Note: the PDK is modified. The flow below ran on ASAP7 with modified .lib files, in which the cells' delays, pin capacitances and power were randomly rescaled. The results are therefore not those of the original ASAP7. The other PDK files (.lef, .gds, wire RC) are unchanged.

`src/rtl/tow_playfield_if.sv`:
```
// rtl/tow_playfield_if.sv - command and display bundle between the tug-of-war delegator and playfield
interface tow_playfield_if #(
  parameter int N = 9
);
  logic [2:0]   cmd;
  logic         deviate1;
  logic         deviate2;
  logic [N-1:0] leds;
  logic         win1;
  logic         win2;
  logic [2:0]   score1;
  logic [2:0]   score2;
  logic         game_over;
  logic         illegal_cmd;

  modport master (
    output cmd,
    input  deviate1, deviate2, leds, win1, win2, score1, score2, game_over, illegal_cmd
  );

  modport slave (
    input  cmd,
    output deviate1, deviate2, leds, win1, win2, score1, score2, game_over, illegal_cmd
  );
endinterface

```
`src/rtl/tow_playfield.sv`:
```
// rtl/tow_playfield.sv - tug-of-war playfield: rope light, round wins, scores and game-over latch
module tow_playfield #(
  parameter int N           = 9,
  parameter int HOLD_CYCLES = 4,
  parameter int MAX_SCORE   = 7
) (
  input  logic           clk,
  input  logic           reset,
  tow_playfield_if.slave bus
);
  localparam int PW = (N > 2) ? $clog2(N) : 1;
  localparam int HW = $clog2(HOLD_CYCLES + 1);
  localparam logic [PW-1:0] CENTER = PW'((N - 1) / 2);
  localparam logic [PW-1:0] LAST   = PW'(N - 1);
  localparam logic [HW-1:0] HOLD_P = HW'(HOLD_CYCLES);
  localparam logic [2:0]    MAX_P  = 3'(MAX_SCORE);

  typedef enum logic [1:0] {PLAY, WIN1, WIN2, OVER} state_t;

  state_t        state;
  logic [PW-1:0] pos;
  logic [HW-1:0] hold;
  logic [2:0]    score1, score2;
  logic          win1, win2, game_over, illegal_cmd;
  logic          is_up, is_down, is_illegal;
  logic [2:0]    winner_score;

  always_comb begin
    is_up      = 1'b0;
    is_down    = 1'b0;
    is_illegal = 1'b0;
    case (bus.cmd)
      3'b001, 3'b110: is_up      = 1'b1;
      3'b111, 3'b000: is_down    = 1'b1;
      3'b100:         ;
      default:        is_illegal = 1'b1;
    endcase
  end

  assign winner_score = (state == WIN1) ? score1 : score2;

  always_ff @(posedge clk) begin
    if (reset) begin
      state       <= PLAY;
      pos         <= CENTER;
      hold        <= '0;
      score1      <= '0;
      score2      <= '0;
      win1        <= 1'b0;
      win2        <= 1'b0;
      game_over   <= 1'b0;
      illegal_cmd <= 1'b0;
    end else begin
      illegal_cmd <= 1'b0;
      case (state)
        PLAY: begin
          illegal_cmd <= is_illegal;
          if (is_up) begin
            if (pos == LAST) begin
              score1 <= score1 + 3'd1;
              hold   <= HOLD_P;
              win1   <= 1'b1;
              state  <= WIN1;
            end else begin
              pos <= pos + PW'(1);
            end
          end else if (is_down) begin
            if (pos == '0) begin
              score2 <= score2 + 3'd1;
              hold   <= HOLD_P;
              win2   <= 1'b1;
              state  <= WIN2;
            end else begin
              pos <= pos - PW'(1);
            end
          end
        end
        WIN1, WIN2: begin
          hold <= hold - HW'(1);
          // Last display cycle: either finish the game or start a fresh round.
          if (hold == HW'(1)) begin
            if (winner_score == MAX_P) begin
              state     <= OVER;
              game_over <= 1'b1;
            end else begin
              pos   <= CENTER;
              win1  <= 1'b0;
              win2  <= 1'b0;
              state <= PLAY;
            end
          end
        end
        OVER: ;
        default: state <= PLAY;
      endcase
    end
  end

  // pos already sits at the winner's end in WIN/OVER, so one decode covers every state.
  assign bus.leds        = N'(1) << pos;
  assign bus.deviate1    = (state == PLAY) && (pos == CENTER + PW'(1));
  assign bus.deviate2    = (state == PLAY) && (pos == CENTER - PW'(1));
  assign bus.win1        = win1;
  assign bus.win2        = win2;
  assign bus.score1      = score1;
  assign bus.score2      = score2;
  assign bus.game_over   = game_over;
  assign bus.illegal_cmd = illegal_cmd;
endmodule

```
`src/flat_wrapper.sv`:
```
// flat-port wrapper written by rule: the top's interface ports become plain ports
module tow_playfield_flat 
#(
  parameter int N           = 9,
  parameter int HOLD_CYCLES = 4,
  parameter int MAX_SCORE   = 7
)
  (clk, reset, bus_cmd, bus_deviate1, bus_deviate2, bus_leds, bus_win1, bus_win2, bus_score1, bus_score2, bus_game_over, bus_illegal_cmd);
  tow_playfield_if #(.N(N)) bus_i ();
  input  logic clk;
  input  logic reset;
  input wire logic [$bits(bus_i.cmd)-1:0] bus_cmd;
  output wire logic [$bits(bus_i.deviate1)-1:0] bus_deviate1;
  output wire logic [$bits(bus_i.deviate2)-1:0] bus_deviate2;
  output wire logic [$bits(bus_i.leds)-1:0] bus_leds;
  output wire logic [$bits(bus_i.win1)-1:0] bus_win1;
  output wire logic [$bits(bus_i.win2)-1:0] bus_win2;
  output wire logic [$bits(bus_i.score1)-1:0] bus_score1;
  output wire logic [$bits(bus_i.score2)-1:0] bus_score2;
  output wire logic [$bits(bus_i.game_over)-1:0] bus_game_over;
  output wire logic [$bits(bus_i.illegal_cmd)-1:0] bus_illegal_cmd;
  assign bus_i.cmd = bus_cmd;
  assign bus_deviate1 = bus_i.deviate1;
  assign bus_deviate2 = bus_i.deviate2;
  assign bus_leds = bus_i.leds;
  assign bus_win1 = bus_i.win1;
  assign bus_win2 = bus_i.win2;
  assign bus_score1 = bus_i.score1;
  assign bus_score2 = bus_i.score2;
  assign bus_game_over = bus_i.game_over;
  assign bus_illegal_cmd = bus_i.illegal_cmd;
  tow_playfield #(.N(N), .HOLD_CYCLES(HOLD_CYCLES), .MAX_SCORE(MAX_SCORE)) u_core (.clk(clk), .reset(reset), .bus(bus_i));
endmodule
```
`config.mk`:
```
export PLATFORM = asap7
export DESIGN_NAME = tow_playfield_flat
export DESIGN_NICKNAME = d
export VERILOG_FILES = /design/src/rtl/tow_playfield_if.sv /design/src/rtl/tow_playfield.sv /design/src/flat_wrapper.sv
export SDC_FILE = /design/constraint.sdc
export NUM_CORES = 1
export LEC_CHECK = 0
export BUFFER_PORTS_ARGS = -buffer_cell BUFx2_ASAP7_75t_R
export CAP_MARGIN = 20
export CORE_MARGIN = 2
export CORE_UTILIZATION = 45
export CORNER = TC
export DETAILED_ROUTE_END_ITERATION = 6
export GPL_TIMING_DRIVEN = 0
export PLACE_DENSITY = 0.74
export SYNTH_ARGS = -nofsm -noshare
export SYNTH_HDL_FRONTEND = slang
export SYNTH_SLANG_ARGS = --single-unit
export TC_NLDM_LIB_FILES = /design/modified/asap7sc7p5t_AO_RVT_TT_nldm_211120.lib /design/modified/asap7sc7p5t_INVBUF_RVT_TT_nldm_220122.lib /design/modified/asap7sc7p5t_OA_RVT_TT_nldm_211120.lib /design/modified/asap7sc7p5t_SIMPLE_RVT_TT_nldm_211120.lib /design/modified/asap7sc7p5t_SEQ_RVT_TT_nldm_220123.lib
```
`constraint.sdc`:
```
# times in ps, capacitances in fF
create_clock -name clk -period 342 [get_ports clk]
set_input_delay 0 -clock clk [delete_from_list [all_inputs] [get_ports clk]]
set_output_delay 0 -clock clk [all_outputs]
set_load 2 [all_outputs]
```
`asap7_excerpts/config.mk`:
```
# From asap7/config.mk (excerpt)
# A value set with ?= is a default, which the design's own settings replace.
export DONT_USE_CELLS          = *x1p*_ASAP7* *xp*_ASAP7*
export DONT_USE_CELLS          += SDF* ICG*
export IO_PLACER_H             ?= M4
export IO_PLACER_V             ?= M5
export MIN_ROUTING_LAYER       ?= M2
export MIN_CLK_ROUTING_LAYER   ?= M4
export MAX_ROUTING_LAYER       ?= M7
```
`asap7_excerpts/tech.lef`:
```
# From asap7/lef/asap7_tech_1x_201209.lef (excerpt)
LAYER M2
  TYPE ROUTING ;
  DIRECTION HORIZONTAL ;
  WIDTH 0.018 ;
  PITCH 0.045 0.036 ;
END M2
LAYER M3
  TYPE ROUTING ;
  DIRECTION VERTICAL ;
  PITCH 0.036 ;
  WIDTH 0.018 ;
END M3
LAYER M4
  TYPE ROUTING ;
  DIRECTION HORIZONTAL ;
  PITCH 0.048 ;
  WIDTH 0.024 ;
END M4
LAYER M5
  TYPE ROUTING ;
  DIRECTION VERTICAL ;
  PITCH 0.048 ;
  WIDTH 0.024 ;
END M5
LAYER M6
  TYPE ROUTING ;
  DIRECTION HORIZONTAL ;
  PITCH 0.064 ;
  WIDTH 0.032 ;
END M6
LAYER M7
  TYPE ROUTING ;
  DIRECTION VERTICAL ;
  PITCH 0.064 ;
  WIDTH 0.032 ;
  TYPE ROUTING ;
  DIRECTION VERTICAL ;
END M7
# From asap7/lef/asap7sc7p5t_28_R_1x_220121a.lef (excerpt)
SITE asap7sc7p5t
  CLASS CORE ;
  SIZE 0.054 BY 0.270 ;
END asap7sc7p5t
```
`asap7_excerpts/setRC.tcl`:
```
# From asap7/setRC.tcl (excerpt)
# Resistance in kohm and capacitance in fF, per um of wire. Final timing uses extracted values instead.
set_layer_rc -layer M2 -resistance 4.62311E-02 -capacitance 1.84542E-01
set_layer_rc -layer M3 -resistance 3.63251E-02 -capacitance 1.53955E-01
set_layer_rc -layer M4 -resistance 2.03083E-02 -capacitance 1.89434E-01
set_layer_rc -layer M5 -resistance 1.93005E-02 -capacitance 1.71593E-01
set_layer_rc -layer M6 -resistance 1.18619E-02 -capacitance 1.76146E-01
set_layer_rc -layer M7 -resistance 1.25311E-02 -capacitance 1.47030E-01
set_wire_rc -signal -resistance 3.23151E-02 -capacitance 1.73323E-01
set_wire_rc -clock -resistance 5.13971E-02 -capacitance 1.44549E-01
```
`asap7_excerpts/modified/cells.lib`:
```
/* Modified .lib (not the original ASAP7 values) */
/* Excerpt of the modified library that the flow read. Cells: for some kinds of gate, the type with
   the most total area after synthesis of the first run. It also covers part of the worst setup path
   after synthesis of the first run. Some of that path's arcs have their delay table, with only the
   index points near the path's slews and loads. Of an arc's conditions, only those that set its
   delay on the path are kept. The other tables are samples, cut to their first index points. All
   files have the units and conditions of the first. Other cells, attributes and tables are omitted.
   */
/* /design/modified/asap7sc7p5t_AO_RVT_TT_nldm_211120.lib (modified) */
library (asap7sc7p5t_AO_RVT_TT_nldm_211120) {
  delay_model : table_lookup;
  capacitive_load_unit (1,ff);
  leakage_power_unit : "1pW";
  time_unit : "1ps";
  voltage_unit : "1V";
  nom_voltage : 0.7;
  lu_table_template (delay_template_7x7_x1) {
    variable_1 : input_net_transition;
    variable_2 : total_output_net_capacitance;
  }
  cell (AO21x1_ASAP7_75t_R) {
    area : 0.08748;
    leakage_power () {
      value : 134.68;
    }
    pin (Y) {
      direction : output;
      function : "(A1 * A2) + (B)";
    }
    pin (A1) {
      direction : input;
      capacitance : 0.728393;
    }
    pin (A2) {
      direction : input;
      capacitance : 0.746726;
    }
    pin (B) {
      direction : input;
      capacitance : 0.747665;
    }
  }
  cell (AO21x2_ASAP7_75t_R) {
    area : 0.10206;
    pin (Y) {
      direction : output;
      function : "(A1 * A2) + (B)";
      timing () {
        related_pin : "B";
        timing_sense : positive_unate;
        timing_type : combinational;
        when : "(!A1 * A2)";
        cell_fall (delay_template_7x7_x1) {
          index_1 ("20, 40, 80");
          index_2 ("1.44, 2.88, 5.76");
          values ( \
            "34.1516, 38.2547, 44.9879", \
            "39.9232, 43.9761, 50.6609", \
            "48.3807, 52.6678, 59.6405" \
          );
        }
      }
    }
    pin (A1) {
      direction : input;
      capacitance : 0.728804;
    }
    pin (A2) {
      direction : input;
      capacitance : 0.749058;
    }
    pin (B) {
      direction : input;
      capacitance : 0.749904;
    }
  }
  cell (AOI211x1_ASAP7_75t_R) {
    area : 0.17496;
    pin (Y) {
      direction : output;
      function : "(!A1 * !B * !C) + (!A2 * !B * !C)";
      timing () {
        related_pin : "A2";
        timing_sense : negative_unate;
        timing_type : combinational;
        cell_fall (delay_template_7x7_x1) {
          index_1 ("40, 80, 160");
          index_2 ("0.72, 1.44");
          values ( \
            "29.4659, 35.5038", \
            "39.2228, 46.8647", \
            "52.5351, 62.3654" \
          );
        }
      }
    }
    pin (A1) {
      direction : input;
      capacitance : 1.07597;
    }
    pin (A2) {
      direction : input;
      capacitance : 1.18563;
    }
    pin (B) {
      direction : input;
      capacitance : 1.15368;
    }
    pin (C) {
      direction : input;
      capacitance : 1.26309;
    }
  }
}
/* /design/modified/asap7sc7p5t_INVBUF_RVT_TT_nldm_220122.lib (modified) */
library (asap7sc7p5t_INVBUF_RVT_TT_nldm_211120) {
  lu_table_template (delay_template_7x7_x1) {
    variable_1 : input_net_transition;
    variable_2 : total_output_net_capacitance;
  }
  cell (BUFx3_ASAP7_75t_R) {
    area : 0.08748;
    leakage_power () {
      value : 227.146;
    }
    pin (Y) {
      direction : output;
      function : "A";
    }
    pin (A) {
      direction : input;
      capacitance : 0.742916;
    }
  }
  cell (BUFx6f_ASAP7_75t_R) {
    area : 0.1458;
    pin (Y) {
      direction : output;
      function : "A";
      timing () {
        related_pin : "A";
        timing_sense : positive_unate;
        timing_type : combinational;
        cell_fall (delay_template_7x7_x1) {
          index_1 ("10, 20, 40");
          index_2 ("2.88, 5.76, 11.52");
          values ( \
            "18.9238, 21.3317, 25.3629", \
            "22.7486, 25.1224, 29.154", \
            "29.1829, 31.6745, 35.8461" \
          );
        }
      }
    }
    pin (A) {
      direction : input;
      capacitance : 1.41939;
    }
  }
  cell (INVx1_ASAP7_75t_R) {
    area : 0.04374;
    leakage_power () {
      value : 45.5313;
    }
    pin (Y) {
      direction : output;
      function : "!A";
      timing () {
        related_pin : "A";
        timing_sense : negative_unate;
        timing_type : combinational;
        cell_rise (delay_template_7x7_x1) {
          index_1 ("5, 10");
          index_2 ("0.72, 1.44, 2.88");
          values ( \
            "4.69686, 6.69205, 10.5913", \
            "5.91556, 7.89881, 11.7728" \
          );
        }
      }
    }
    pin (A) {
      direction : input;
      capacitance : 0.551736;
    }
  }
}
/* /design/modified/asap7sc7p5t_OA_RVT_TT_nldm_211120.lib (modified) */
library (asap7sc7p5t_OA_RVT_TT_nldm_211120) {
  lu_table_template (delay_template_7x7_x1) {
    variable_1 : input_net_transition;
    variable_2 : total_output_net_capacitance;
  }
  cell (OA211x2_ASAP7_75t_R) {
    area : 0.11664;
    leakage_power () {
      value : 83.9764;
    }
    pin (Y) {
      direction : output;
      function : "(A1 * B * C) + (A2 * B * C)";
      timing () {
        related_pin : "A1";
        timing_sense : positive_unate;
        timing_type : combinational;
        cell_rise (delay_template_7x7_x1) {
          index_1 ("5, 10");
          index_2 ("1.44, 2.88, 5.76");
          values ( \
            "20.3184, 23.5519, 28.9507", \
            "21.4066, 24.6443, 30.0366" \
          );
        }
      }
    }
    pin (A1) {
      direction : input;
      capacitance : 0.590591;
    }
    pin (A2) {
      direction : input;
      capacitance : 0.625459;
    }
    pin (B) {
      direction : input;
      capacitance : 0.476513;
    }
    pin (C) {
      direction : input;
      capacitance : 0.489389;
    }
  }
}
/* /design/modified/asap7sc7p5t_SIMPLE_RVT_TT_nldm_211120.lib (modified) */
library (asap7sc7p5t_SIMPLE_RVT_TT_nldm_211120) {
  lu_table_template (delay_template_7x7_x1) {
    variable_1 : input_net_transition;
    variable_2 : total_output_net_capacitance;
  }
  power_lut_template (power_template_7x7_x1) {
    variable_1 : input_transition_time;
    variable_2 : total_output_net_capacitance;
  }
  cell (AND3x1_ASAP7_75t_R) {
    area : 0.08748;
    leakage_power () {
      value : 55.418;
    }
    pin (Y) {
      direction : output;
      function : "(A * B * C)";
      timing () {
        related_pin : "A";
        timing_sense : positive_unate;
        timing_type : combinational;
        cell_rise (delay_template_7x7_x1) {
          index_1 ("5, 10, 20");
          index_2 ("0.72, 1.44");
          values ( \
            "14.6751, 17.2094", \
            "15.5433, 18.1092", \
            "17.4636, 19.9557" \
          );
        }
      }
      internal_power () {
        related_pin : "C";
        rise_power (power_template_7x7_x1) {
          index_1 ("5, 10");
          index_2 ("0.72, 1.44, 2.88");
          values ( \
            "0.125956, 0.131451, 0.137356", \
            "0.121814, 0.127057, 0.132998" \
          );
        }
      }
    }
    pin (A) {
      direction : input;
      capacitance : 0.636935;
    }
    pin (B) {
      direction : input;
      capacitance : 0.597256;
    }
    pin (C) {
      direction : input;
      capacitance : 0.596473;
    }
  }
  cell (FAx1_ASAP7_75t_R) {
    area : 0.20412;
    leakage_power () {
      value : 233.408;
    }
    pin (CON) {
      direction : output;
      function : "(!A * !B) + (!A * !CI) + (!B * !CI)";
      timing () {
        related_pin : "A";
        timing_sense : negative_unate;
        timing_type : combinational;
        cell_rise (delay_template_7x7_x1) {
          index_1 ("5, 10");
          index_2 ("0.72, 1.44");
          values ( \
            "16.7092, 21.6108", \
            "18.101, 23.0494" \
          );
        }
      }
    }
    pin (SN) {
      direction : output;
      function : "(A * B * !CI) + (A * !B * CI) + (!A * B * CI) + (!A * !B * !CI)";
    }
    pin (A) {
      direction : input;
      capacitance : 1.93658;
    }
    pin (B) {
      direction : input;
      capacitance : 2.11651;
    }
    pin (CI) {
      direction : input;
      capacitance : 1.58413;
    }
  }
  cell (NAND2x1_ASAP7_75t_R) {
    area : 0.08748;
    leakage_power () {
      value : 62.9525;
    }
    pin (Y) {
      direction : output;
      function : "(!A) + (!B)";
      timing () {
        related_pin : "A";
        timing_sense : negative_unate;
        timing_type : combinational;
        cell_rise (delay_template_7x7_x1) {
          index_1 ("5, 10, 20");
          index_2 ("0.72, 1.44, 2.88");
          values ( \
            "10.6884, 13.7415, 19.6965", \
            "12.4553, 15.6086, 21.5437", \
            "16.2232, 19.3171, 25.3257" \
          );
        }
      }
    }
    pin (A) {
      direction : input;
      capacitance : 0.940674;
    }
    pin (B) {
      direction : input;
      capacitance : 0.940814;
    }
  }
  cell (NOR2x1_ASAP7_75t_R) {
    area : 0.08748;
    leakage_power () {
      value : 52.5202;
    }
    pin (Y) {
      direction : output;
      function : "(!A * !B)";
      timing () {
        related_pin : "A";
        timing_sense : negative_unate;
        timing_type : combinational;
        cell_rise (delay_template_7x7_x1) {
          index_1 ("5, 10");
          index_2 ("0.72, 1.44, 2.88");
          values ( \
            "11.1104, 14.469, 21.0856", \
            "12.9104, 16.2955, 22.9465" \
          );
        }
      }
    }
    pin (A) {
      direction : input;
      capacitance : 1.33181;
    }
    pin (B) {
      direction : input;
      capacitance : 1.35285;
    }
  }
  cell (OR3x1_ASAP7_75t_R) {
    area : 0.08748;
    leakage_power () {
      value : 70.1384;
    }
    pin (Y) {
      direction : output;
      function : "(A) + (B) + (C)";
    }
    pin (A) {
      direction : input;
      capacitance : 0.792622;
    }
    pin (B) {
      direction : input;
      capacitance : 0.741103;
    }
    pin (C) {
      direction : input;
      capacitance : 0.741486;
    }
  }
  cell (OR4x1_ASAP7_75t_R) {
    area : 0.10206;
    pin (Y) {
      direction : output;
      function : "(A) + (B) + (C) + (D)";
      timing () {
        related_pin : "D";
        timing_sense : positive_unate;
        timing_type : combinational;
        cell_fall (delay_template_7x7_x1) {
          index_1 ("10, 20, 40");
          index_2 ("2.88, 5.76");
          values ( \
            "32.8717, 40.3872", \
            "34.1532, 41.664", \
            "36.4427, 43.9512" \
          );
        }
      }
    }
    pin (A) {
      direction : input;
      capacitance : 0.798875;
    }
    pin (B) {
      direction : input;
      capacitance : 0.739486;
    }
    pin (C) {
      direction : input;
      capacitance : 0.734021;
    }
    pin (D) {
      direction : input;
      capacitance : 0.760091;
    }
  }
  cell (XNOR2x1_ASAP7_75t_R) {
    area : 0.17496;
    pin (Y) {
      direction : output;
      function : "(A * B) + (!A * !B)";
      timing () {
        related_pin : "B";
        timing_sense : positive_unate;
        timing_type : combinational;
        when : "A";
        cell_fall (delay_template_7x7_x1) {
          index_1 ("10, 20");
          index_2 ("0.72, 1.44, 2.88");
          values ( \
            "19.5596, 22.0287, 26.5767", \
            "23.1499, 25.623, 30.1587" \
          );
        }
      }
    }
    pin (A) {
      direction : input;
      capacitance : 1.70191;
    }
    pin (B) {
      direction : input;
      capacitance : 1.69831;
    }
  }
  cell (XNOR2x2_ASAP7_75t_R) {
    area : 0.16038;
    leakage_power () {
      value : 182.133;
    }
    pin (Y) {
      direction : output;
      function : "(A * B) + (!A * !B)";
      internal_power () {
        related_pin : "B";
        when : "!A";
        rise_power (power_template_7x7_x1) {
          index_1 ("5, 10, 20");
          index_2 ("1.44, 2.88");
          values ( \
            "0.74433, 0.756244", \
            "0.738313, 0.749732", \
            "0.729451, 0.740871" \
          );
        }
      }
    }
    pin (A) {
      direction : input;
      capacitance : 1.08937;
    }
    pin (B) {
      direction : input;
      capacitance : 1.05319;
    }
  }
}
/* /design/modified/asap7sc7p5t_SEQ_RVT_TT_nldm_220123.lib (modified) */
library (asap7sc7p5t_SEQ_RVT_TT_nldm_220123) {
  lu_table_template (delay_template_7x7) {
    variable_1 : input_net_transition;
    variable_2 : total_output_net_capacitance;
  }
  power_lut_template (passive_power_template_7x1) {
    variable_1 : input_transition_time;
  }
  cell (DFFHQNx1_ASAP7_75t_R) {
    area : 0.2916;
    leakage_power () {
      value : 156.221;
    }
    pin (QN) {
      direction : output;
      function : "IQN";
      timing () {
        related_pin : "CLK";
        timing_sense : non_unate;
        timing_type : rising_edge;
        cell_fall (delay_template_7x7) {
          index_1 ("5, 10");
          index_2 ("0.72, 1.44");
          values ( \
            "42.6727, 47.5914", \
            "44.3072, 49.2245" \
          );
        }
      }
    }
    pin (CLK) {
      direction : input;
      capacitance : 0.640894;
      internal_power () {
        when : "(!D * !QN)";
        fall_power (passive_power_template_7x1) {
          index_1 ("5, 10, 20");
          values ( \
            "0.659913, 0.655966, 0.649182" \
          );
        }
      }
    }
    pin (D) {
      direction : input;
      capacitance : 0.75441;
    }
    ff (IQN,IQNN) {
      clocked_on : "CLK";
      next_state : "!D";
    }
  }
}
```
Results with the modified .lib:
# Word level (Yosys, flattened, before mapping)
# Cells that the tools add are included.
dict set report classes {
  shift 1
  n_addsub 5
  n_eq_ne 23
  muxes 32
  n_bitwise 2
  reduce_logical 19
}
# operator count
set op_table {}
lappend op_table {{4-bit two-way mux} 6}
lappend op_table {{3-bit two-way mux} 5}
lappend op_table {{3-bit equality test, second input constant} 4}
lappend op_table {{2-bit two-way mux} 6}
lappend op_table {{6-bit AND reduction} 2}
lappend op_table {{1-bit two-way mux} 10}
lappend op_table {{2-bit by 1-bit != test with 1-bit output, second input constant} 5}
lappend op_table {{5-bit AND reduction} 2}
lappend op_table {{1-bit by 4-bit left shift with 9-bit output, first input constant} 1}
lappend op_table {{4-bit one-hot mux with 2 select lines} 1}
lappend op_table {{4-bit AND reduction} 2}
lappend op_table {{2-bit OR reduction} 4}
lappend op_table {{3-bit by 1-bit adder with 3-bit output, second input constant} 2}
lappend op_table {{3-bit by 1-bit equality test with 1-bit output, second input constant} 2}
lappend op_table {{3-bit by 1-bit != test with 1-bit output, second input constant} 2}
lappend op_table {{3-bit != test, second input constant} 2}
lappend op_table {{3-bit one-hot mux with 2 select lines} 1}
lappend op_table {{3-bit AND reduction} 2}
lappend op_table {{5-bit OR reduction} 1}
lappend op_table {{4-bit by 1-bit adder with 4-bit output, second input constant} 1}
lappend op_table {{4-bit by 2-bit equality test with 1-bit output, second input constant} 1}
lappend op_table {{4-bit by 3-bit equality test with 1-bit output, second input constant} 1}
lappend op_table {{4-bit equality test, second input constant} 1}
lappend op_table {{4-bit logical NOT} 1}
lappend op_table {{13 further kinds} 17}
dict set report totals {
  reg_bits 19
  word_cells 91
  inputBits 5
  out_inout_bits 21
}

# Depth between registers and ports, before layout
# Gate-level depths: netlist of the first run.
dict set report depth {
  depth_word 6
  depth_mapped 9
  ltp_nobuf 8
}

# Least setup slack after synthesis of the first run
# OpenSTA, ideal clock, no wires.
dict set report synth_timing {
  path_type {reg-to-reg}
  startpoint {register u_core.state[1]}
  endpoint {register u_core.pos[3]}
  setup_time_ps 6.0
  path_slack_ps 83.6
  t_required_ps 336.0
  period_less_slack_ps 258.4
  stages_incl_launch_ff 7
  path_buffers 1
  arrival_ps 252.3
  cell_sequence {DFFHQNx1 > BUFx6f > XNOR2x1 > OR4x1 > AOI211x1 > AOI211x1 > AO21x2}
}
dict set report synth_between {
  elab_chain_len 5
  elab_cells_between_ends 14
  classes_between {8 x eq/ne; 2 x mux; 4 x reduce/logical}
}
# item line_no
set synth_lines {}
lappend synth_lines {{start, declared} tow_playfield.sv:20} ;# state_t state;
lappend synth_lines {{start signal, assigned} tow_playfield.sv:44} ;# state <= PLAY;
lappend synth_lines {{start signal, assigned} tow_playfield.sv:63} ;# state <= WIN1;
lappend synth_lines {{start signal, assigned} tow_playfield.sv:72} ;# state <= WIN2;
lappend synth_lines {{2-bit by 1-bit equality test with 1-bit output} {tow_playfield.sv:40, tow_playfield.sv:55}}
lappend synth_lines {{3-bit two-way mux} tow_playfield.sv:40} ;# assign winner_score = (state == WIN1) ? score1 : score2;
lappend synth_lines {{3-bit equality test} tow_playfield.sv:82} ;# if (winner_score == MAX_P) begin
lappend synth_lines {{2-bit != test (no line)} -}
lappend synth_lines {{6-bit AND reduction (no line)} -}
lappend synth_lines {{end signal, assigned} tow_playfield.sv:65} ;# pos <= pos + PW'(1);
lappend synth_lines {{end signal, assigned} tow_playfield.sv:74} ;# pos <= pos - PW'(1);
lappend synth_lines {{end, declared} tow_playfield.sv:21} ;# logic [PW-1:0] pos;
# Parallel ways exist; a longest one is shown, timed or not.
# A chain may end at the register's enable or synchronous reset.

# Final worst setup path of the first run
# Ends and elaborated chain as after synthesis.

# Cells and area after synthesis of the first run, for the excerpt's cell types
# lib_cell count total_area_um2
set synth_cells_by_type {}
lappend synth_cells_by_type {DFFHQNx1 19 5.540}
lappend synth_cells_by_type {AND3x1 16 1.400}
lappend synth_cells_by_type {XNOR2x2 7 1.123}
lappend synth_cells_by_type {INVx1 23 1.006}
lappend synth_cells_by_type {AO21x1 9 0.787}
lappend synth_cells_by_type {NOR2x1 8 0.700}
lappend synth_cells_by_type {OA211x2 5 0.583}
lappend synth_cells_by_type {BUFx3 6 0.525}
lappend synth_cells_by_type {NAND2x1 6 0.525}
lappend synth_cells_by_type {OR3x1 6 0.525}
lappend synth_cells_by_type {BUFx6f 3 0.437}
lappend synth_cells_by_type {OR4x1 4 0.408}
lappend synth_cells_by_type {AOI211x1 2 0.350}
lappend synth_cells_by_type {FAx1 1 0.204}
lappend synth_cells_by_type {XNOR2x1 1 0.175}
lappend synth_cells_by_type {AO21x2 1 0.102}
lappend synth_cells_by_type {{types not in the excerpt (15)} 49 5.365}
lappend synth_cells_by_type {total 166 19.756}

# Worst setup path after synthesis of the first run, arc by arc
# OpenSTA, ideal clock, no wires.
dict set report synth_path_start {
  path_type {reg-to-reg}
  launch_clk_at_ps 0.0
}
# lib_cell pins edges input_transition_ps fanout load_cap_fF cell_delay_ps
set synth_path_arcs {}
lappend synth_path_arcs {DFFHQNx1 {CLK to QN} {rise to fall} 0.0 1 1.42 45.8}
lappend synth_path_arcs {BUFx6f {A to Y} {fall to fall} 23.3 9 8.13 27.9}
lappend synth_path_arcs {XNOR2x1 {B to Y} {fall to fall} 15.2 3 2.40 26.9}
lappend synth_path_arcs {OR4x1 {D to Y} {fall to fall} 22.3 3 3.05 34.9}
lappend synth_path_arcs {AOI211x1 {A2 to Y} {fall to rise} 20.5 4 3.97 41.9}
lappend synth_path_arcs {AOI211x1 {A2 to Y} {rise to fall} 70.5 1 0.75 37.2}
lappend synth_path_arcs {AO21x2 {B to Y} {fall to fall} 39.3 1 0.75 37.8}
dict set report synth_capture {
  arrival_ps 252.3
  t_required_ps 336.0
  path_slack_ps 83.6
}

Results with the modified .lib:
==> impl.org, run 1 <==
** STA
- For the pin with the worst max-slew slack, the measured transition is 84.06 ps.
- Unrepaired setup endpoints after global routing :: no
- Slew Limit Headroom :: 73.73%
- Count of final max-slew check failures :: 0
- The number of hold-slack violations in the final timing report came to 0.
- Worst setup slack after layout :: 60.04 ps
- Worst hold slack across all endpoints :: 8.031 ps
- Aggregate negative setup slack :: 0 ps
- The clock arrives with 4.969 ps of skew.
- Final period demand of the worst path :: 282.0 ps
- Max Freq :: 3.547 GHz
- Setup violations remaining at the end of the flow were counted as 0.
- Period utilisation layout :: 82.44%

** Synth
- The top cell type by area accounts for 28.04% of the synthesized area.
- After synthesis, the share of flip-flops with an asynchronous set or reset is 0%.
- Net Count, Synth :: 172
- In this run the cell area of the synthesized design comes to 19.76 um2.
- After technology mapping, the gate count stands at 166.
- Sorting the synthesized cells by area gives the leading types as DFFHQNx1_ASAP7_75t_R (28%), AND3x1_ASAP7_75t_R (7.1%), XNOR2x2_ASAP7_75t_R (5.7%), AND4x1_ASAP7_75t_R (5.2%), INVx1_ASAP7_75t_R (5.1%).
- Most frequently used flop master after synthesis :: DFFHQNx1_ASAP7_75t_R
- For this run, the number of Yosys warnings is 1.
- Counting distinct cell types in the post-synthesis netlist gives 31.
- Synthesis-stage register bit count :: 19
- The synthesized design spends more area on one cell type than any other, namely DFFHQNx1_ASAP7_75t_R.
- Seq/Total Area, Yosys :: 28.04%
- Synthesized area per cell :: 0.1190 um2

** Placed design
- Cell count after placement :: 235
- Timing analysis after detailed placement gives a worst setup slack of 69.07 ps.
- Gpl congestion :: 0.5020
- The count of buffers added on input and output ports is 23.
- Detailed placement ended at an HPWL of 323.3 um.
- The placed instances occupy a cell area of 22.77 um2.

** Floorplan
- The floorplan step set the die width to 10.63 um.
- Full die area :: 112.9 um2
- In this run the vertical extent of the chip is 10.63 um.
- Core Rows :: 23
- 26 I/O pins were placed.
- The core region is 40.58 um2.
- Starting density of the core :: 48.69%

** Drt
- DRC marker count from the first detailed-route iteration :: 15
- Dividing the detail-routed wire length by the instance count gives 1.663 um.
- Via density :: 6.469
- Routed M3 length :: 210 um
- Total detailed-routing wirelength :: 404 um
- The detailed router placed 1,572 vias in this run.
- The detailed router put a total of 142 um of wire on M2.
- The count of nets left with antenna violations once routing finished came out at 0.
- Number of DRC violations after detailed routing :: 0
- Drt pass-1 iters :: 2
- After detailed routing, the M4 layer carries 32 um of wire.

** Worst setup path
- STA puts the critical path data required time at 396 ps.
- Worst setup EP type :: flop
- STA classifies the critical path startpoint as a flop.
- Critical Path, Cell by Cell :: BUFx6f -> XNOR2x1 -> OR4x1 -> AOI211x1 -> AOI211x1 -> AO21x2
- For this design, the slowest cell found on the critical path is DFFHQNx1_ASAP7_75t_R.
- By instance count, the cell type seen most on the critical path is AOI211x1_ASAP7_75t_R.
- Startpoint-to-endpoint class of the critical path :: reg -> reg
- The number of buffers and inverters on the critical path is 1.
- Data arrives at the worst endpoint at 336 ps.
- In this run the critical register-to-register path is launched from u_core.state[1].
- On the critical path the largest part of the delay comes from compound AO/OA/AOI/OAI gates.
- On the worst path, the slowest cell contributes a delay of 59 ps.
- In this run the worst setup path begins at u_core.state[1].
- Along the worst path, the maximum fanout reaches 9.

** Cells and area
- The post-route netlist has 38.58% of its cells at a drive strength greater than 1.
- The layout has 249 filler cells.
- Net total in the final layout :: 204
- Once layout is done, the placed cells without fillers occupy 23.39 um2.
- Across the whole layout, storage elements account for 5.540 um2.
- The area growth from synthesis to layout is 18.38%.
- For this run, the number of standard cells in the final layout without fillers is 243.
- Core occupancy in the finished layout :: 57.64%
- In the final layout, the multi-input gates occupy 12.03 um2.
- 0 antenna diodes ended up in the layout.

** Outcome
- The flow ran to the end, and the final reports show no timing, DRC or antenna violations.

** Clock tree
- Clock tree synthesis found a total of 19 sinks.
- After clock tree synthesis, the clock-pin slew on the worst setup and hold paths is 44 ps.
- In this run the number of H-tree levels came out at 1.
- Clock latency on the worst-skew pair, taken at its later pin, is 54 ps.
- The clock passes through at most 2 buffers.
- Clock tree synthesis inserted a total of 3 buffers.
- The root buffer cell chosen for the clock tree is BUFx2_ASAP7_75t_R.
- TritonCTS built the clock tree.
- Once the clock tree was built, the setup fixing pass inserted 0 buffers.

** Power and ir drop
- The analysis attributes to cell leakage a power of 17.51 nW.
- P per Cell Area :: 19,920 mW/mm2
- Total Power Consumption :: 465.8 uW
- Across the VDD grid, the largest voltage drop is 5.343 mV.

** Hold path
- Class of the tightest hold or removal check :: in -> reg
- Beginning of the worst hold path :: bus_cmd[2]

** Global route
- The via count of the first global-routing pass is 1,484.
- Global routing finished with a remaining overflow of 0.
- Pin count of the biggest net entering global routing :: 11
- Global-route wire length before repair :: 662 um
- Tot GR Track Use :: 4.456%

** Job
- Maximum Capacitance Violations :: 0
-- cells in the mapped netlist (all sizes together) (4+ instances only) --
library cell and number:
OA211 5, AO21 10, NAND2 6, NOR2 8
OA21 5, XNOR2 8, OAI21 4, BUF 12
AND3 16, AND4 11, INV 23, OR4 4
AOI21 4, DFFHQN 19, AND2 9, OR3 6
-- timing repair --
item / in CTS / in global routing
hold buffers: 4 / 0
gates resized for setup: 0 / 0
setup endpoints to repair: 0 / 0
hold endpoints to repair: 7 / 0
-- tightest hold or removal path: stages --
cell	delay [ps]
BUFx3_ASAP7_75t_R	22
AND3x1_ASAP7_75t_R	12
AO21x1_ASAP7_75t_R	19
BUFx2_ASAP7_75t_R	19
AND3x1_ASAP7_75t_R	11
-- placed cells by master (no fill, tap or decap), types with 3 or more instances in the layout --
cell type / count
AO21x1_ASAP7_75t_R: 9
INVx1_ASAP7_75t_R: 23
NOR2x1_ASAP7_75t_R: 8
XNOR2x2_ASAP7_75t_R: 7
AOI21x1_ASAP7_75t_R: 4
OAI21x1_ASAP7_75t_R: 4
OA211x2_ASAP7_75t_R: 5
BUFx6f_ASAP7_75t_R: 3
OA21x2_ASAP7_75t_R: 5
BUFx2_ASAP7_75t_R: 33
OR4x1_ASAP7_75t_R: 4
OR3x1_ASAP7_75t_R: 6
AND2x2_ASAP7_75t_R: 9
AND3x1_ASAP7_75t_R: 16
BUFx3_ASAP7_75t_R: 6
AND4x1_ASAP7_75t_R: 10
DFFHQNx1_ASAP7_75t_R: 19
NAND2x1_ASAP7_75t_R: 6
-- path summary, 6_finish.rpt --
check	to	slack, ps	depth (start not counted)
min reg2reg	u_core.bus.game_over	56	1
min	u_core.bus.illegal_cmd	8	5
max	u_core.pos[3]	60	6
max reg2reg	u_core.pos[3]	60	6
-- flip-flops by register name (all words and copies together) (netlist names) --
name	flops
u_core.bus.score2	3
u_core.bus.win1	1
u_core.bus.win2	1
u_core.hold	3
u_core.bus.game_over	1
u_core.bus.illegal_cmd	1
u_core.state	2
u_core.pos	4
u_core.bus.score1	3
-- kinds of logic (layout without fill, tap and decap cells) --
kind of cell,Yosys count,count (layout),share of synthesized area (%)
adder cells (fa/ha/maj),1,1,1.033
AO/OA/AOI/OAI,34,34,19.63
AND/OR/NAND/NOR,67,67,32.03
flip-flops,19,19,28.04
buffers and inverters,35,66,11.07
XOR/XNOR,10,10,8.192
-- cell type report --
cell class                      count  share of cell area [%]
Clock buffer                        4                   1.372
Sequential cell                    19                   23.69
Buffer                             12                   5.050
Tap cell                           46                   5.736
Multi-Input combinational cell    112                   51.43
Timing Repair Buffer               27                   8.416
Inverter                           23                   4.302
-- layer usage --
| metal | track usage (%) | vias to the layer above | part of all wire (%) |
|---|---|---|---|
| M1 | - | 631 | - |
| M2 | 9.068 | 817 | 35 |
| M3 | 9.598 | 99 | 52 |
| M4 | 1.548 | 25 | 7.9 |
| M5 | 1.185 | 0 | 4.7 |
| M6 | 0 | 0 | 0 |
| M7 | 0 | - | 0 |
-- report_power, final --
part	switching, mW	internal (mW)	total [mW]
clock	0.0253	0.0150	0.0402
sequential	0.0118	0.114	0.126
combinational	0.151	0.148	0.299
No activity file was read; power rests on OpenSTA's default activity.
==> run 2, diff against run 1 <==
clock period = 280 ps   (was 342 ps; I/O delays follow)
Results with the modified .lib:
==> impl.org, run 2 (same netlist as run 1, synthesis figures left out) <==
** Power and ir drop
- P per Cell Area :: 24,340 mW/mm2 (was 19,920 mW/mm2)
- Leakage power of the design :: 18.56 nW (was 17.51 nW)
- Max IR drop VDD :: 6.707 mV (was 5.343 mV)

** STA
- The final-report max-slew violation count is 0 (unchanged).
- Slew Limit Headroom :: 74.88% (was 73.73%)
- The highest clock rate is 3.658 GHz (was 3.547 GHz).
- Unrepaired setup endpoints after global routing :: yes (was no)
- Final number of hold-violating endpoints :: 0 (unchanged)
- Post-Route Skew :: 4.341 ps (was 4.969 ps)
- Final period demand of the worst path :: 273.4 ps (was 282.0 ps)
- The portion of the clock cycle consumed by the worst path in the final layout is 97.63% (was 82.44%).
- Transition time at the pin with the least slew margin :: 80.39 ps (was 84.06 ps)
- Worst hold slack across all endpoints :: 9.255 ps (was 8.031 ps)
- Final setup violation count :: 0 (unchanged)

** Placed design
- The post-placement cell area was 22.77 um2 (unchanged).
- Dpl hpwl :: 323.3 um (unchanged)
- The count of port buffers added during placement is 23 (unchanged).
- The final weighted congestion in routability-driven placement was 0.5020 (unchanged).

** Cells and area
- P&R area growth vs syn :: 20.66% (was 18.38%)
- Core occupancy in the finished layout :: 58.75% (was 57.64%)
- The number of nets in the final layout came to 209 (was 204).
- The register with the highest flop count is u_core.pos (unchanged).
- Fraction of final layout cells sized beyond drive strength 1 :: 40.59% (was 38.58%)
- Most used cells in the layout excluding fill and tap cells: BUFx2_ASAP7_75t_R (33), INVx1_ASAP7_75t_R (23), DFFHQNx1_ASAP7_75t_R (19) (unchanged).
- The final instance area came to 23.84 um2 (was 23.39 um2).
- The antenna cell count was 0 (unchanged).
- Flip-flop count of the largest register after layout :: 4 (unchanged)
- The most common cell after layout, fill and taps aside is BUFx2_ASAP7_75t_R (unchanged).
- FILL cells :: 248 (was 249)

** Clock tree
- The worst-skew pair later-pin latency is 53 ps (was 54 ps).
- The clock-pin slew reported for the worst setup and hold paths after clock tree synthesis was 42 ps (was 44 ps).
- Clock Sinks :: 19 (unchanged)
- The cell at the root of the clock tree is BUFx2_ASAP7_75t_R (unchanged).
- Clock tree from TritonCTS :: built (unchanged)
- The TritonCTS buffer count was 3 (unchanged).
- The count of H-tree levels built during CTS was 1 (unchanged).
- Clk buf depth :: 2 (unchanged)

** Worst setup path
- Signal arrival time at the worst endpoint :: 313 ps (was 336 ps)
- Startpoint-to-endpoint class of the critical path :: reg -> reg (unchanged)
- The kind of end point of the critical path is a flop (unchanged).
- Crit Path Max Fanout :: 10 (was 9)
- Required @ worst endpoint :: 319 ps (was 396 ps)
- Setup crit start kind :: flop (unchanged)

** Drt
- Number of DRC violations after detailed routing :: 0 (unchanged)
- Vias post-DR :: 1,619 (was 1,572)
- The via density per instance was 6.528 (was 6.469).
- The wire length after detailed routing came to 408 um (was 404 um).
- Uppermost metal layer occupied by signal nets :: M5 (unchanged)
- The number of routed nets with antenna violations was 0 (unchanged).
- The length of routed M4 wiring was 38 um (was 32 um).
- Drt pass-1 iters :: 2 (unchanged)
- The M3 routed wirelength is 212 um (was 210 um).
- Routed length on M2 :: 136 um (was 142 um)
- DRC marker count from the first detailed-route iteration :: 32 (was 15)
- Routed wire per std cell :: 1.645 um (was 1.663 um)

** Global route
- Tot GR Track Use :: 4.456% (unchanged)
- The via count of the first global-routing pass is 1,484 (unchanged).
- Global-route wire length before repair :: 662 um (unchanged)
- The pin count of the biggest net entering global routing was 11 (unchanged).
- Aggregate global routing overflow :: 0 (unchanged)

** Floorplan
- Core Area :: 40.58 um2 (unchanged)
- The horizontal extent of the die was 10.63 um (unchanged).
- The die boundary height was 10.63 um (unchanged).
- Core Rows :: 23 (unchanged)
- The die area came to 112.9 um2 (unchanged).
- The initial cell density of the core came to 48.69% (unchanged).
- IO Pins :: 26 (unchanged)

** Outcome
- Status: complete, no violations (unchanged).

** Job
- Maximum Capacitance Violations :: 0 (unchanged)

** Hold path
- The class of the tightest hold or removal check is in -> reg (unchanged).
-- run 2: cell types whose count changed in the layout (fill, tap and decap cells not counted), sizes merged --
cell and change:
BUF +5
-- run 2: final timing paths --
kind                                           start                endpoint  slack [ps]  cells past startpoint
worst max register to register       u_core.state[0]    u_core.bus.score1[1]           7                      8
worst max-delay path                 u_core.state[0]    u_core.bus.score1[1]           7                      8
worst min-delay path                      bus_cmd[2]  u_core.bus.illegal_cmd           9                      5
worst min register to register  u_core.bus.game_over    u_core.bus.game_over          55                      1
-- run 2: layout make-up --
type,count,area (um2),area share (%)
Sequential cell,19,5.540,23.24
Multi-Input combinational cell,112,12.04,50.52
Clock buffer,4,0.3208,1.346
Buffer,12,1.181,4.954
Inverter,23,1.006,4.220
Tap cell,46,1.341,5.627
Timing Repair Buffer,32,2.406,10.09
-- run 2: report_power, final --
part	internal (mW)	switching [mW]	total (mW)
Clock	0.0183	0.0302	0.0485
Combinational	0.190	0.187	0.378
Sequential	0.140	0.0144	0.154
-- run 2: critical path, stage by stage (launching register included) --
cell and delay, ps:
DFFHQNx1_ASAP7_75t_R 58, BUFx6f_ASAP7_75t_R 27, AND2x2_ASAP7_75t_R 17, BUFx6f_ASAP7_75t_R 23
OA211x2_ASAP7_75t_R 31, BUFx3_ASAP7_75t_R 28, NAND2x1_ASAP7_75t_R 21, XNOR2x2_ASAP7_75t_R 40
NOR2x1_ASAP7_75t_R 12
-- run 2: routing by layer --
metal	track usage, %	vias up
M1	-	640
M2	9.068	848
M3	9.598	106
M4	1.548	25
M5	1.185	0
M6	0	0
M7	0	-
-- run 2: metrics by stage --
step                      cells  power [mW]  worst slack (ps)  setup TNS [ps]
final                       248      0.5802             6.631               0
after global routing        248      0.5982           -0.8157          -1.393
after CTS                   243      0.5688             1.010               0
after detailed placement    235      0.5230             7.070               0
after global placement      235      0.5172             7.496               0
after floorplan             166      0.4718             21.63               0
-- run 2: repair_timing --
action                                  4_1_cts  5_1_grt
gates resized for setup                       0        1
setup buffers                                 0        5
endpoints found under the hold margin         7        0
endpoints found under the setup margin        0        6
hold buffers                                  4        0
==> run 3, diff against run 2 <==
CORE_MARGIN = not set   (was 2)
RECOVER_POWER = 100   (was not set)
Results with the modified .lib:
==> impl.org, run 3 (same netlist as run 1, synthesis figures left out) <==
** Cells and area
- Flip-flop count of the largest register after layout :: 4 (unchanged)
- The antenna cell count came to 0 (unchanged).
- The most common cell after layout, fill and taps aside is BUFx2_ASAP7_75t_R (unchanged).
- Largest reg by FF count :: u_core.pos (unchanged)
- Fraction of final layout cells sized beyond drive strength 1 :: 39.90% (was 40.59%)
- Most used cells in the layout excluding fill and tap cells :: BUFx2_ASAP7_75t_R (35), INVx1_ASAP7_75t_R (23), DFFHQNx1_ASAP7_75t_R (19) (was BUFx2_ASAP7_75t_R (33), INVx1_ASAP7_75t_R (23), DFFHQNx1_ASAP7_75t_R (19))
- Net total in the final layout :: 205 (was 209)
- P&R area growth vs syn :: 19.34% (was 20.66%)

** Floorplan
- Die height :: 8.625 um (was 10.63 um)
- IO Pins :: 26 (unchanged)
- Full die area :: 74.39 um2 (was 112.9 um2)
- The total number of placement rows was 24 (was 23).
- The initial cell density of the core came to 46.28% (was 48.69%).
- X dimension of the die :: 8.625 um (was 10.63 um)
- Core Area :: 42.69 um2 (was 40.58 um2)

** Clock tree
- The TritonCTS buffer count came to 3 (unchanged).
- Clock Sinks :: 19 (unchanged)
- The count of H-tree levels built during CTS is 1 (unchanged).
- The clock tree from TritonCTS is built (unchanged).
- Latest clock arrival within the worst-skew pair :: 54 ps (was 53 ps)
- Library cell used as clock root buffer :: BUFx2_ASAP7_75t_R (unchanged)
- Clk buf depth :: 2 (unchanged)
- Clock-pin slew of the registers on the worst-case setup and hold paths :: 44 ps (was 42 ps)

** Power and ir drop
- The power per standard cell area is 24,220 mW/mm2 (was 24,340 mW/mm2).
- The leakage dissipation was 17.64 nW (was 18.56 nW).
- Total Power Consumption :: 571.1 uW (was 580.2 uW)
- Max IR drop VDD :: 4.563 mV (was 6.707 mV)

** Drt
- The vias after detailed routing came to 1,571 (was 1,619).
- DRC marker count from the first detailed-route iteration :: 11 (was 32)
- Routed wire per std cell :: 1.561 um (was 1.645 um)
- The first-pass iteration count of the detailed router was 3 (was 2).
- Via density :: 6.386 (was 6.528)
- The number of routed nets with antenna violations is 0 (unchanged).
- The M3 routed wirelength came to 191 um (was 212 um).
- Number of DRC violations after detailed routing :: 0 (unchanged)
- Total length of routed M4 wires :: 35 um (was 38 um)
- The post-route M2 wirelength is 147 um (was 136 um).
- The wire length after detailed routing is 384 um (was 408 um).

** Placed design
- The final weighted congestion in routability-driven placement is 0.5106 (was 0.5020).
- # port buffers :: 23 (unchanged)
- The detailed placer's ending HPWL is 294 um (was 323.3 um).

** Hold path
- The class of the tightest hold or removal check is in -> reg (unchanged).

** Worst setup path
- Worst setup EP type :: flop (unchanged)
- The worst setup path category is reg -> reg (unchanged).
- The launching element type of the critical path is a flop (unchanged).
- The highest net fanout along the worst path was 10 (unchanged).
- Required @ worst endpoint :: 321 ps (was 319 ps)
- The data arrival at the endpoint of the critical path is 314 ps (was 313 ps).

** STA
- The total negative slack for setup checks is 0 ps (unchanged).
- The final worst clock skew is 4.847 ps (was 4.341 ps).
- Max Freq :: 3.659 GHz (was 3.658 GHz)
- Count of final max-slew check failures :: 0 (unchanged)
- Final setup violation count :: 0 (unchanged)
- The portion of the clock cycle consumed by the worst path in the final layout is 97.61% (was 97.63%).
- Unrepaired setup endpoints after global routing: no (was yes).
- The actual transition at the worst max-transition pin came to 73.78 ps (was 80.39 ps).
- Final period demand of the worst path :: 273.3 ps (was 273.4 ps)
- Slew Limit Headroom :: 76.94% (was 74.88%)
- Final number of hold-violating endpoints :: 0 (unchanged)

** Global route
- Global-route wire length before repair :: 649 um (was 662 um)
- Pin count of the biggest net entering global routing :: 11 (unchanged)
- The via count of the first global-routing pass came to 1,466 (was 1,484).
- The sum of overflow across all layers after global routing is 0 (unchanged).
- Tot GR Track Use :: 6.521% (was 4.456%)

** Outcome
- Status :: complete, no violations (unchanged)

** Job
- The max capacitance violation total is 0 (unchanged).
## run 3: cell count changes in the layout (fill, tap and decap cells not counted), sizes merged
cell,delta
BUF,-4
## run 3: what timing repair did
item | in CTS | in global routing
resized for setup | 0 | 2
hold endpoints to repair | 7 | 0
setup buffers | 0 | 1
endpoints found under the setup margin | 0 | 5
hold buffers | 4 | 0
## run 3: worst max-delay path: stages, from the launching register on
cell                  delay, ps
DFFHQNx1_ASAP7_75t_R         59
BUFx6f_ASAP7_75t_R           28
AND2x2_ASAP7_75t_R           17
BUFx6f_ASAP7_75t_R           23
OA211x2_ASAP7_75t_R          30
BUFx3_ASAP7_75t_R            29
OR3x2_ASAP7_75t_R            32
OR4x1_ASAP7_75t_R            28
NAND2x1_ASAP7_75t_R          11
## run 3: where the power goes
part,switching [mW],total (mW),internal (mW)
Combinational,0.184,0.368,0.184
Sequential,0.0142,0.154,0.140
Clock,0.0311,0.0494,0.0183
Total,0.229,0.571,0.342
## run 3: final cells by class
class                           instances  area (um2)
Multi-Input combinational cell        112       12.10
Buffer                                 12       1.152
Clock buffer                            4      0.3208
Fill cell                             242       19.11
Tap cell                               48       1.400
Inverter                               23       1.006
Timing Repair Buffer                   28       2.056
Sequential cell                        19       5.540
## run 3: through the flow
step / worst slack, ps / utilization [%] / instances / hold slack [ps] / cell area [um2]
2_1_floorplan: 21.63 / - / 166 / 23.29 / 19.76
3_3_place_gp: 6.932 / 53.48 / 237 / 42.39 / 22.83
3_5_place_dp: 3.395 / 53.48 / 237 / 44.28 / 22.83
4_1_cts: 1.465 / 54.92 / 245 / 7.670 / 23.44
5_1_grt: 0.4834 / 55.23 / 246 / 7.760 / 23.58
6_report: 6.692 / 55.23 / 246 / 7.354 / 23.58
## run 3: metal layers
metal / up-vias / part of all wire (%) / track usage (%)
M1: 633 / - / -
M2: 836 / 38 / 14.10
M3: 88 / 50 / 13.42
M4: 12 / 9.1 / 1.960
M5: 2 / 2.1 / 1.995
M6: 0 / 0 / 0
M7: - / 0 / 0
## run 3: path summary, 6_finish.rpt
| path | from | endpoint | slack, ps | cells after the start |
|---|---|---|---|---|
| setup / recovery | u_core.state[1] | u_core.pos[1] | 7 | 8 |
| hold / removal | bus_cmd[2] | u_core.bus.win2 | 7 | 5 |
| setup reg to reg | u_core.state[1] | u_core.pos[1] | 7 | 8 |
| hold reg to reg | u_core.bus.win2 | u_core.bus.win2 | 54 | 1 |
